<file path="src/rtl/approx_mul_rr_scheduler.sv">
// Round-robin sequencer that time-shares one combinational approximate multiplier
// and screens every product against the exact result, keeping error statistics.
//
// state   | meaning
// --------+-------------------------------------------------------------
// S_IDLE  | scanning requesters from the rr pointer; grant and latch
// S_ISSUE | operands on the shared multiplier; capture product and error
// S_HOLD  | response valid, waiting for the consumer to accept
module approx_mul_rr_scheduler #(
  parameter int NREQ = 4,
  parameter int OPW  = 2,
  parameter int RESW = 4,
  parameter int ET   = 0,
  parameter int CNTW = 16
) (
  input  logic                     i_clk,
  input  logic                     i_rst,
  input  logic [NREQ-1:0]          i_req_valid,
  input  logic [NREQ*OPW-1:0]      i_req_a,
  input  logic [NREQ*OPW-1:0]      i_req_b,
  output logic [NREQ-1:0]          o_req_ready,
  output logic [2*OPW-1:0]         o_mul_in,
  input  logic [RESW-1:0]          i_mul_out,
  output logic                     o_rsp_valid,
  input  logic                     i_rsp_ready,
  output logic [RESW-1:0]          o_rsp_data,
  output logic [$clog2(NREQ)-1:0]  o_rsp_id,
  output logic [RESW-1:0]          o_rsp_err,
  input  logic                     i_stats_clr,
  output logic [CNTW-1:0]          o_viol_count,
  output logic [RESW-1:0]          o_max_err,
  output logic                     o_viol_sticky
);

  localparam int IDW = $clog2(NREQ);
  localparam logic [RESW-1:0] ET_V = RESW'(ET);

  typedef enum logic [1:0] {S_IDLE, S_ISSUE, S_HOLD} state_t;

  state_t          r_state;
  state_t          w_state_nxt;

  logic [IDW-1:0]  r_rr;
  logic [IDW-1:0]  r_id;
  logic [OPW-1:0]  r_a;
  logic [OPW-1:0]  r_b;
  logic            r_valid;
  logic [RESW-1:0] r_data;
  logic [RESW-1:0] r_err;
  logic [CNTW-1:0] r_viol_count;
  logic [RESW-1:0] r_max_err;
  logic            r_viol_sticky;

  logic            w_found;
  logic [IDW-1:0]  w_gnt;
  logic [IDW-1:0]  w_rr_nxt;
  logic [RESW-1:0] w_a_ext;
  logic [RESW-1:0] w_b_ext;
  logic [RESW-1:0] w_exact;
  logic [RESW-1:0] w_err;
  logic            w_viol;

  // First valid requester at or after the rr pointer, wrapping modulo NREQ.
  always_comb begin
    int v_idx;
    w_found = 1'b0;
    w_gnt   = '0;
    v_idx   = 0;
    for (int k = 0; k < NREQ; k++) begin
      v_idx = int'(r_rr) + k;
      if (v_idx >= NREQ) v_idx = v_idx - NREQ;
      if (!w_found && i_req_valid[v_idx]) begin
        w_found = 1'b1;
        w_gnt   = IDW'(v_idx);
      end
    end
  end

  assign w_rr_nxt = (w_gnt == IDW'(NREQ - 1)) ? '0 : w_gnt + 1'b1;

  assign o_req_ready = (!i_rst && r_state == S_IDLE && w_found) ?
                       (NREQ'(1) << w_gnt) : '0;

  assign w_a_ext = RESW'(r_a);
  assign w_b_ext = RESW'(r_b);
  assign w_exact = w_a_ext * w_b_ext;
  assign w_err   = (i_mul_out >= w_exact) ? (i_mul_out - w_exact) : (w_exact - i_mul_out);
  assign w_viol  = (w_err > ET_V);

  always_ff @(posedge i_clk) begin
    if (i_rst) r_state <= S_IDLE;
    else       r_state <= w_state_nxt;
  end

  always_comb begin
    w_state_nxt = r_state;
    case (r_state)
      S_IDLE:  if (w_found) w_state_nxt = S_ISSUE;
      S_ISSUE: w_state_nxt = S_HOLD;
      S_HOLD:  if (i_rsp_ready) w_state_nxt = S_IDLE;
      default: w_state_nxt = S_IDLE;
    endcase
  end

  always_ff @(posedge i_clk) begin
    if (i_rst) begin
      r_rr    <= '0;
      r_id    <= '0;
      r_a     <= '0;
      r_b     <= '0;
      r_valid <= 1'b0;
      r_data  <= '0;
      r_err   <= '0;
    end else begin
      case (r_state)
        S_IDLE: begin
          if (w_found) begin
            r_a  <= i_req_a[w_gnt*OPW +: OPW];
            r_b  <= i_req_b[w_gnt*OPW +: OPW];
            r_id <= w_gnt;
            r_rr <= w_rr_nxt;
          end
        end
        S_ISSUE: begin
          r_data  <= i_mul_out;
          r_err   <= w_err;
          r_valid <= 1'b1;
        end
        S_HOLD: begin
          if (i_rsp_ready) r_valid <= 1'b0;
        end
        default: r_valid <= 1'b0;
      endcase
    end
  end

  // Clear wins over a same-cycle sample; that sample's response still goes out.
  always_ff @(posedge i_clk) begin
    if (i_rst || i_stats_clr) begin
      r_viol_count  <= '0;
      r_max_err     <= '0;
      r_viol_sticky <= 1'b0;
    end else if (r_state == S_ISSUE) begin
      if (w_viol) begin
        if (r_viol_count != {CNTW{1'b1}}) r_viol_count <= r_viol_count + 1'b1;
        r_viol_sticky <= 1'b1;
      end
      if (w_err > r_max_err) r_max_err <= w_err;
    end
  end

  assign o_mul_in      = {r_b, r_a};
  assign o_rsp_valid   = r_valid;
  assign o_rsp_data    = r_data;
  assign o_rsp_id      = r_id;
  assign o_rsp_err     = r_err;
  assign o_viol_count  = r_viol_count;
  assign o_max_err     = r_max_err;
  assign o_viol_sticky = r_viol_sticky;

endmodule
</file>
<file path="config.mk">
export PLATFORM = ihp-sg13g2
export DESIGN_NAME = approx_mul_rr_scheduler
export DESIGN_NICKNAME = d
export VERILOG_FILES = /design/src/rtl/approx_mul_rr_scheduler.sv
export SDC_FILE = /design/constraint.sdc
export NUM_CORES = 1
export LEC_CHECK = 0
export BUFFER_PORTS_ARGS = -buffer_cell sg13g2_buf_2
export CAP_MARGIN = 20
export CORE_AREA = 20 20 147 150
export DETAILED_ROUTE_END_ITERATION = 10
export DIE_AREA = 0 0 167 170
export GPL_TIMING_DRIVEN = 0
export HOLD_SLACK_MARGIN = 0.06
export PLACE_DENSITY = 0.48
export SYNTH_ARGS = -nofsm -noshare
export SYNTH_HDL_FRONTEND = slang
export SYNTH_SLANG_ARGS = --single-unit
</file>
<file path="constraint.sdc">
create_clock -name i_clk -period 2.15 [get_ports i_clk]
set_input_delay 0.43 -clock i_clk [delete_from_list [all_inputs] [get_ports i_clk]]
set_output_delay 0.43 -clock i_clk [all_outputs]
set_load 0.01 [all_outputs]
</file>
==> results.json, run 1 <==
{
  "status": "completed",
  "htreeDepth": 3,
  "drtIter0Drc": 67,
  "design_area_mm2": 0.005919,
  "p_switching_mw": 0.3972,
  "cts_tree": "built",
  "slew_headroom": 0.8352,
  "core-area_mm2": 0.01581,
  "cp.arrival_ps": 2120,
  "grt.total_usage": 0.05300,
  "detailed_place.area_mm2": 0.005750,
  "critPathMaxStageDelay_ps": 290,
  "start_util": 0.3007,
  "drive_above_1_share": 0.1908,
  "yosysSeqAreaShare": 0.4122,
  "clock_skew_ps": 7.604,
  "path_class": "flop to flop",
  "hold_end": "o_rsp_data[3]$_SDFFE_PP0P_",
  "ant_nets": 0,
  "firstDrtPassIters": 4,
  "area_growth_pct": 24.50,
  "ys_ff_latch": 40,
  "power_mw": 1.787,
  "tritoncts.num_buffers": 9,
  "yosys_warnings": 1,
  "hp-class": "flop to flop",
  "remaining_drc_errors": 0,
  "hold_viol_final": 0,
  "final_cell_mix": "69 x buf_2, 44 x nor2_1, 40 x dfrbpq_1, 40 x tiehi, 37 x nand2_1",
  "min_path_cells": 2,
  "period_share": 0.9308,
  "fill_cells": 1056,
  "p_sw_frac": 0.2223,
  "fmax_ghz": 0.4997,
  "clk_latency_ps": 230,
  "final_cell_count_no_fill": 456,
  "vias": 2488,
  "ir_drop_v": 0.004716,
  "fin_nets": 486,
  "drv_slew": 0,
  "path_max_fanout": 8,
  "clkPwrFrac": 0.187,
  "crit-reg2reg-capture": "o_max_err[1]$_SDFFE_PP0P_",
  "die_w_um": 167,
  "synth_cell_types": 32,
  "p_seq_frac": 0.608,
  "drt_wl_total_um": 10920,
  "reg2reg_from": "r_a[0]$_SDFFE_PP0P_",
  "post-route-util": 0.3744,
  "wl_per_cell_um": 23.94,
  "viasPerCell": 5.456,
  "p_per_area_mw_per_mm2": 301.9,
  "finalSetupViolCount": 0,
  "endpoint_kind": "flop",
  "die-area_mm2": 0.02839,
  "cp.required_ps": 2270,
  "grt_max_degree": 9,
  "grt_pass1_vias": 2572,
  "die_h_um": 170,
  "drv_fanout": 0,
  "worst_path_max_delay_cell": "a221oi_1",
  "dpl.hpwl_um": 8842,
  "cts_hold_buffers": 0,
  "grt_pass1_wl_um": 17130,
  "cap_violations": 0,
  "cts-root-to-sink-buffers": 2,
  "tns_ps": 0,
  "synth_area_mm2": 0.004754,
  "start_kind": "flop",
  "place_congestion": 0.5039,
  "grt_antenna_before_repair": 0,
  "rows": 33,
  "r2r_cells": 12,
  "p_leak_nw": 634.8,
  "place_inst": 443,
  "portBuffers": 65,
  "diodes": 0,
  "hold_start": "o_rsp_data[3]$_SDFFE_PP0P_",
  "cts-root-buf": "buf_4",
  "syn_inst": 322,
  "clkTransAtPathRegs_ps": 40,
  "postSynthAreaPerCell_um2": 14.76,
  "overflow": 0,
  "io_pins": 68,
  "p_int_mw": 1.389,
  "reg2reg_slack_ps": 150,
  "final.min_clock_period_ps": 2001,
  "clock-sinks": 40,
  "worstMarginPinSlew_ps": 413.3,
  "path_cells": "buf_8 > buf_2 > nand3b_1 > nand3_1 > a221oi_1 > buf_1 > nor4_1 > or3_1 > or2_1 > and3_1 > nor4_2 > mux2_1",
  "final_common_cell": "buf_2",
  "taps": 0,
  "power_frac_comb": 0.205
}
[sequential cells by signal, indices dropped and copies added, names as in the netlist]
name and flops:
o_max_err 4, o_rsp_data 4, o_rsp_err 4, o_rsp_id 2, o_rsp_valid 1, o_viol_count 16, o_viol_sticky 1, r_a 2
r_b 2, r_rr 2, r_state 2
[metal layers]
| metal | wire length (um) | global-route usage | vias to the layer above |
|---|---|---|---|
| Metal1 | - | - | 1366 |
| Metal2 | 6096 | 0.1349 | 1096 |
| Metal3 | 4673 | 0.08356 | 26 |
| Metal4 | 146 | 0 | 0 |
| Metal5 | 0 | 0 | - |
[power groups by stage]
stage	clock network, mW	registers, mW	logic, mW
4_1_cts	0.347	1.09	0.364
5_1_grt	0.373	1.09	0.406
3_5_place_dp	0	1.10	0.363
3_3_place_gp	0	1.10	0.343
2_1_floorplan	0	1.10	0.235
6_report	0.334	1.09	0.366
[synth_stat cells (all sizes together)]
cell	count	share of area
nor2	44	0.067
dfrbpq	40	0.41
nand2	38	0.058
a21oi	27	0.052
buf	18	0.040
o21ai	17	0.032
nor2b	14	0.027
inv	13	0.015
and2	11	0.021
nor3	11	0.021
xor2	11	0.034
xnor2	10	0.031
nand3	9	0.017
nor4	9	0.025
nand4	7	0.016
nand2b	6	0.011
a21o	5	0.013
and4	5	0.015
or2	5	0.010
mux4	4	0.032
nand3b	4	0.011
a221oi	3	0.0092
a22oi	3	0.0068
mux2	3	0.011
and3	2	0.0053
or3	2	0.0053
tiehi	1	0.0015
[kinds of logic (layout without fill, tap and decap cells)]
group,count (synthesis),in the layout,synth area share
AO/OA/AOI/OAI,55,55,0.1133
AND/OR/NAND/NOR,167,167,0.3107
other,1,40,0.001527
flip-flops,40,40,0.4122
buffers and inverters,31,126,0.05458
XOR/XNOR,21,21,0.06412
multiplexers,7,7,0.04351
[stage by stage]
step                      hold WS (ps)  setup slack (ps)
after global routing             320.1            -17.30
after floorplan                  284.9             394.6
after CTS                        305.3             66.48
final                            299.6             148.9
after detailed placement         291.7            -17.19
after global placement           288.8             153.9
[area by class of cell]
class	instances	area, um2	share of cell area
multi-input cells	250	2531	0.4277
flip-flops and latches	40	1960	0.3311
repair buffers	86	747.5	0.1263
tie cells	40	290.3	0.04905
plain buffers	18	188.7	0.03188
clock buffers	9	130.6	0.02207
inverters	13	70.76	0.01196
[critical path, delay by kind of cell (launching register included)]
kind / cells / cell delay, ps
flip-flops: 1 / 230
multiplexers: 1 / 200
AND/OR/NAND/NOR: 7 / 820
AO/OA/AOI/OAI: 1 / 290
buffers and inverters: 3 / 340
[how the worst max path moves through the flow]
| stage | startpoint | endpoint | slack (ps) | depth (start not counted) |
|---|---|---|---|---|
| 2_1_floorplan | i_mul_out[3] | o_max_err[0]$_SDFFE_PP0P_ | 390 | 10 |
| 3_3_place_gp | i_mul_out[0] | o_max_err[0]$_SDFFE_PP0P_ | 150 | 9 |
| 3_5_place_dp | i_mul_out[1] | o_max_err[0]$_SDFFE_PP0P_ | -20 | 10 |
| 4_1_cts | r_a[0]$_SDFFE_PP0P_ | o_max_err[0]$_SDFFE_PP0P_ | 70 | 11 |
| 5_1_grt | r_a[0]$_SDFFE_PP0P_ | o_max_err[1]$_SDFFE_PP0P_ | -20 | 12 |
| 6_report | r_a[0]$_SDFFE_PP0P_ | o_max_err[1]$_SDFFE_PP0P_ | 150 | 12 |
[repair_timing]
| action | in CTS | in global routing |
|---|---|---|
| setup buffers | 0 | 4 |
| setup endpoints to repair | 0 | 4 |
| resized for setup | 0 | 4 |
| hold endpoints to repair | 0 | 0 |
(Power assumes the default switching activity.)
==> inputs of run 2 (changes only) <==
RECOVER_POWER = 25   (was default)
==> run 2 against run 1 <==
  * Routed wire length is 0.10% lower
  * Register-to-register slack hardly changed
  * Setup slack better by 5.5 ps
  * Critical endpoint unchanged
  * Highest routed layer unchanged
==> results.json, run 2 (synthesized netlist as in run 1, its figures left out) <==
{
  "status": "completed",
  "drive_above_1_share": 0.1491,
  "p_switching_mw": 0.3953,
  "reg2reg_slack_ps": 150,
  "fin_nets": 486,
  "ir_drop_v": 0.004894,
  "drtIter0Drc": 61,
  "htreeDepth": 3,
  "die_h_um": 170,
  "p_seq_frac": 0.611,
  "worstMarginPinSlew_ps": 412.9,
  "core-area_mm2": 0.01581,
  "p_sw_frac": 0.2221,
  "worst_slack_ps": 154.4,
  "rows": 33,
  "final.min_clock_period_ps": 1996,
  "grt_antenna_before_repair": 0,
  "place_ws_ps": -17.19,
  "diodes": 0,
  "clkPwrFrac": 0.187,
  "grt_pass1_wl_um": 17130,
  "ant_nets": 0,
  "power_frac_comb": 0.202,
  "cts-root-to-sink-buffers": 2,
  "design_area_mm2": 0.005884,
  "cts_tree": "built",
  "area_growth_pct": 23.78,
  "final_cell_mix": "50 x buf_1, 50 x buf_2, 44 x nor2_1",
  "grt_max_degree": 9,
  "grt_pass1_vias": 2572,
  "cts-root-buf": "buf_4",
  "finalSetupViolCount": 0,
  "portBuffers": 65,
  "viasPerCell": 5.496,
  "hold_slack_ps": 296.2,
  "p_int_mw": 1.384,
  "fill_cells": 1058,
  "wl_per_cell_um": 23.91,
  "dpl.hpwl_um": 8842,
  "start_util": 0.3007,
  "grt.total_usage": 0.05300,
  "clock_skew_ps": 6.372,
  "tritoncts.num_buffers": 9,
  "io_pins": 68,
  "cap_violations": 0,
  "period_share": 0.9282,
  "taps": 0,
  "clock-sinks": 40,
  "remaining_drc_errors": 0,
  "clk_latency_ps": 230,
  "cts_hold_buffers": 0,
  "detailed_place.area_mm2": 0.005750,
  "overflow": 0,
  "start_kind": "flop",
  "die_w_um": 167,
  "drv_fanout": 0,
  "multi_input_area_mm2": 0.002531,
  "power_mw": 1.780,
  "p_per_area_mw_per_mm2": 302.5,
  "endpoint_kind": "flop",
  "hold_viol_final": 0,
  "p_leak_nw": 635.6,
  "largest_reg_flops": 16,
  "path_max_fanout": 8,
  "die-area_mm2": 0.02839,
  "wl_metal4_um": 158,
  "slew_headroom": 0.8353,
  "wl_metal2_um": 6068,
  "vias": 2506,
  "path_class": "flop to flop",
  "cp.arrival_ps": 2110,
  "drt_wl_total_um": 10910,
  "firstDrtPassIters": 4,
  "cp.required_ps": 2270,
  "wl_metal3_um": 4678,
  "hp-class": "flop to flop",
  "drv_slew": 0,
  "fmax_ghz": 0.5011,
  "place_congestion": 0.5039,
  "seq_area_mm2": 0.001960,
  "clkTransAtPathRegs_ps": 40
}
==> run 2: changes by cell type in the layout (fill, tap and decap cells not counted) <==
| cell | change |
|---|---|
| buf_1 | +19 |
| buf_2 | -19 |
==> run 2: repair_timing <==
action	in CTS	in global routing
endpoints found under the hold margin	0	0
resized for setup	0	4
setup endpoints to repair	0	4
setup buffers	0	4
==> run 2: critical path: stages, from the launching register on <==
cell and delay [ps]:
dfrbpq_1 230, buf_8 100, buf_2 110, nand3b_1 90
nand3_1 110, a221oi_1 290, buf_1 130, nor4_1 40
or3_1 140, or2_1 150, and3_1 110, nor4_2 180
mux2_1 200
==> run 2: cell type report <==
class,count,area share
Buffer,18,0.03207
Clock buffer,9,0.02220
Inverter,13,0.01203
Multi-Input combinational cell,250,0.4302
Sequential cell,40,0.3330
Tie cell,40,0.04934
Timing Repair Buffer,86,0.1212
==> run 2: per-stage QoR <==
step	setup TNS, ps	utilization	std cells
floorplan	0	-	361
global placement	0	0.3559	426
detailed placement	-33.83	0.3638	443
CTS	0	0.3720	452
global route	-33.64	0.3722	456
finish	0	0.3722	456
==> run 2: metal layers <==
metal	vias up	track usage	share of wire
Metal4	0	0	0.014
Metal5	-	0	0
Metal1	1365	-	-
Metal3	28	0.08356	0.43
Metal2	1113	0.1349	0.56
==> run 2: final timing paths <==
check / start / endpoint / cells past startpoint
setup reg to reg: r_a[0]$_SDFFE_PP0P_ / o_max_err[1]$_SDFFE_PP0P_ / 12
hold / removal: o_rsp_data[3]$_SDFFE_PP0P_ / o_rsp_data[3]$_SDFFE_PP0P_ / 2
setup / recovery: r_a[0]$_SDFFE_PP0P_ / o_max_err[1]$_SDFFE_PP0P_ / 12
hold reg to reg: o_rsp_data[3]$_SDFFE_PP0P_ / o_rsp_data[3]$_SDFFE_PP0P_ / 2
==> run 2: power by group through the flow <==
| stage | clock (mW) | combinational [mW] | sequential (mW) |
|---|---|---|---|
| 4_1_cts | 0.347 | 0.364 | 1.09 |
| 6_report | 0.333 | 0.360 | 1.09 |
| 2_1_floorplan | 0 | 0.235 | 1.10 |
| 3_5_place_dp | 0 | 0.363 | 1.10 |
| 3_3_place_gp | 0 | 0.343 | 1.10 |
| 5_1_grt | 0.373 | 0.401 | 1.09 |
==> inputs of run 3 (changes only) <==
==> constraint.sdc (replaced) <==
create_clock -name i_clk -period 2.15 [get_ports i_clk]
set_input_delay 0.1075 -clock i_clk [delete_from_list [all_inputs] [get_ports i_clk]]
set_output_delay 0.1075 -clock i_clk [all_outputs]
set_load 0.01 [all_outputs]
==> run 3 against run 2 <==
  * Utilization increased by 0.21 points
  * Sequential power about the same
  * Highest routed layer unchanged
  * Clock-buffer cell count unchanged
  * Critical path type unchanged
  * Flip-flop and latch count unchanged
==> results.json, run 3 (synthesized netlist as in run 1, its figures left out) <==
{
  "die_h_um": 170,
  "start_util": 0.3007,
  "worstMarginPinSlew_ps": 413.4,
  "cp.required_ps": 2270,
  "fmax_ghz": 0.5012,
  "cp.arrival_ps": 2110,
  "start_kind": "flop",
  "diodes": 0,
  "clock-sinks": 40,
  "cp_num_buf_inv": 3,
  "grt_max_degree": 9,
  "hold_viol_final": 0,
  "cts_tree": "built",
  "cts-root-buf": "buf_4",
  "wl_metal4_um": 182,
  "reg2reg_slack_ps": 150,
  "clkPwrFrac": 0.187,
  "htreeDepth": 3,
  "clock_skew_ps": 6.464,
  "core-area_mm2": 0.01581,
  "fin_nets": 488,
  "viasPerCell": 5.493,
  "wl_metal2_um": 6059,
  "cap_violations": 0,
  "drv_slew": 0,
  "vias": 2516,
  "critPathMaxStageDelay_ps": 290,
  "place_inst": 443,
  "status": "completed",
  "post-route-util": 0.3743,
  "period_share": 0.9281,
  "portBuffers": 65,
  "overflow": 0,
  "worst_path_max_delay_cell": "a221oi_1",
  "grt_pass1_wl_um": 17140,
  "remaining_drc_errors": 0,
  "wl_per_cell_um": 23.85,
  "path_max_fanout": 8,
  "taps": 0,
  "cp_top_family": "simple AND/OR/NAND/NOR gates",
  "drv_fanout": 0,
  "p_sw_frac": 0.2222,
  "ir_drop_v": 0.004889,
  "endpoint_kind": "flop",
  "grt.total_usage": 0.05300,
  "path_class": "flop to flop",
  "drt_wl_total_um": 10920,
  "p_switching_mw": 0.3962,
  "grt_pass1_vias": 2576,
  "firstDrtPassIters": 4,
  "final_cell_mix": "50 x buf_1, 50 x buf_2, 44 x nor2_1",
  "hp-class": "primary input to flop",
  "grt_antenna_before_repair": 0,
  "power_frac_comb": 0.203,
  "drtIter0Drc": 82,
  "wl_metal3_um": 4680,
  "path_cells": "buf_8 > buf_2 > nand3b_1 > nand3_1 > a221oi_1 > buf_1 > nor4_1 > or3_1 > or2_1 > and3_1 > nor4_2 > mux2_1",
  "place_congestion": 0.5039,
  "tritoncts.num_buffers": 9,
  "io_pins": 68,
  "clkTransAtPathRegs_ps": 40,
  "final.min_clock_period_ps": 1995,
  "final_cell_count_no_fill": 458,
  "die-area_mm2": 0.02839,
  "p_per_area_mw_per_mm2": 301.3,
  "clk_latency_ps": 230,
  "slew_headroom": 0.8351,
  "hold_slack_ps": 89.42,
  "drive_above_1_share": 0.1485,
  "cts-root-to-sink-buffers": 2,
  "finalSetupViolCount": 0,
  "die_w_um": 167,
  "p_seq_frac": 0.610,
  "rows": 33,
  "tns_ps": 0,
  "p_leak_nw": 634.4,
  "dpl.hpwl_um": 8842,
  "ant_nets": 0,
  "area_growth_pct": 24.47,
  "p_int_mw": 1.386,
  "largest_reg_flops": 16
}
## run 3: cell count changes in the layout (fill, tap and decap cells not counted), sizes merged
| cell | previous run | this run |
|---|---|---|
| dlygate4sd3 | 0 | 2 |
## run 3: timing repair
item	in CTS	in global routing
endpoints found under the hold margin	2	0
resized for setup	0	4
hold buffers	2	0
endpoints found under the setup margin	0	4
setup buffers	0	4
## run 3: layout make-up
cell class	count	area, um2
multi-input combinational	250	2531
clock buffer	9	130.6
timing repair buffer	88	745.7
tie	40	290.3
fill	1056	9890
buffer	18	188.7
inverter	13	70.76
sequential	40	1960
## run 3: per-stage QoR
step	cell area (um2)	setup slack (ps)	total power, mW
floorplan	5037	490.9	1.338
global placement	5626	261.8	1.445
detailed placement	5750	72.34	1.465
CTS	5913	66.48	1.801
global route	5917	-17.30	1.867
finish	5917	154.6	1.783
## run 3: path summary, 6_finish.rpt
path,from,to,cells past startpoint
setup / recovery,r_a[0]$_SDFFE_PP0P_,o_max_err[1]$_SDFFE_PP0P_,12
hold / removal,i_rsp_ready,o_rsp_valid$_SDFFE_PP0P_,4
setup reg to reg,r_a[0]$_SDFFE_PP0P_,o_max_err[1]$_SDFFE_PP0P_,12
hold reg to reg,o_rsp_data[3]$_SDFFE_PP0P_,o_rsp_data[3]$_SDFFE_PP0P_,2
## run 3: power groups by stage
stage	Sequential [mW]	Combinational (mW)	Clock, mW
finish	1.09	0.363	0.333
detailed placement	1.10	0.363	0
CTS	1.09	0.366	0.347
global route	1.09	0.404	0.373
global placement	1.10	0.343	0
floorplan	1.10	0.235	0
## run 3: layer usage
metal	vias up	track usage	share of wire
Metal5	-	0	0
Metal4	0	0	0.017
Metal3	39	0.08356	0.43
Metal2	1109	0.1349	0.55
Metal1	1368	-	-
## run 3: tightest hold or removal path, cell delays in order
cell,delay [ps]
buf_2,60
o21ai_1,50
inv_1,30
nor3_1,30
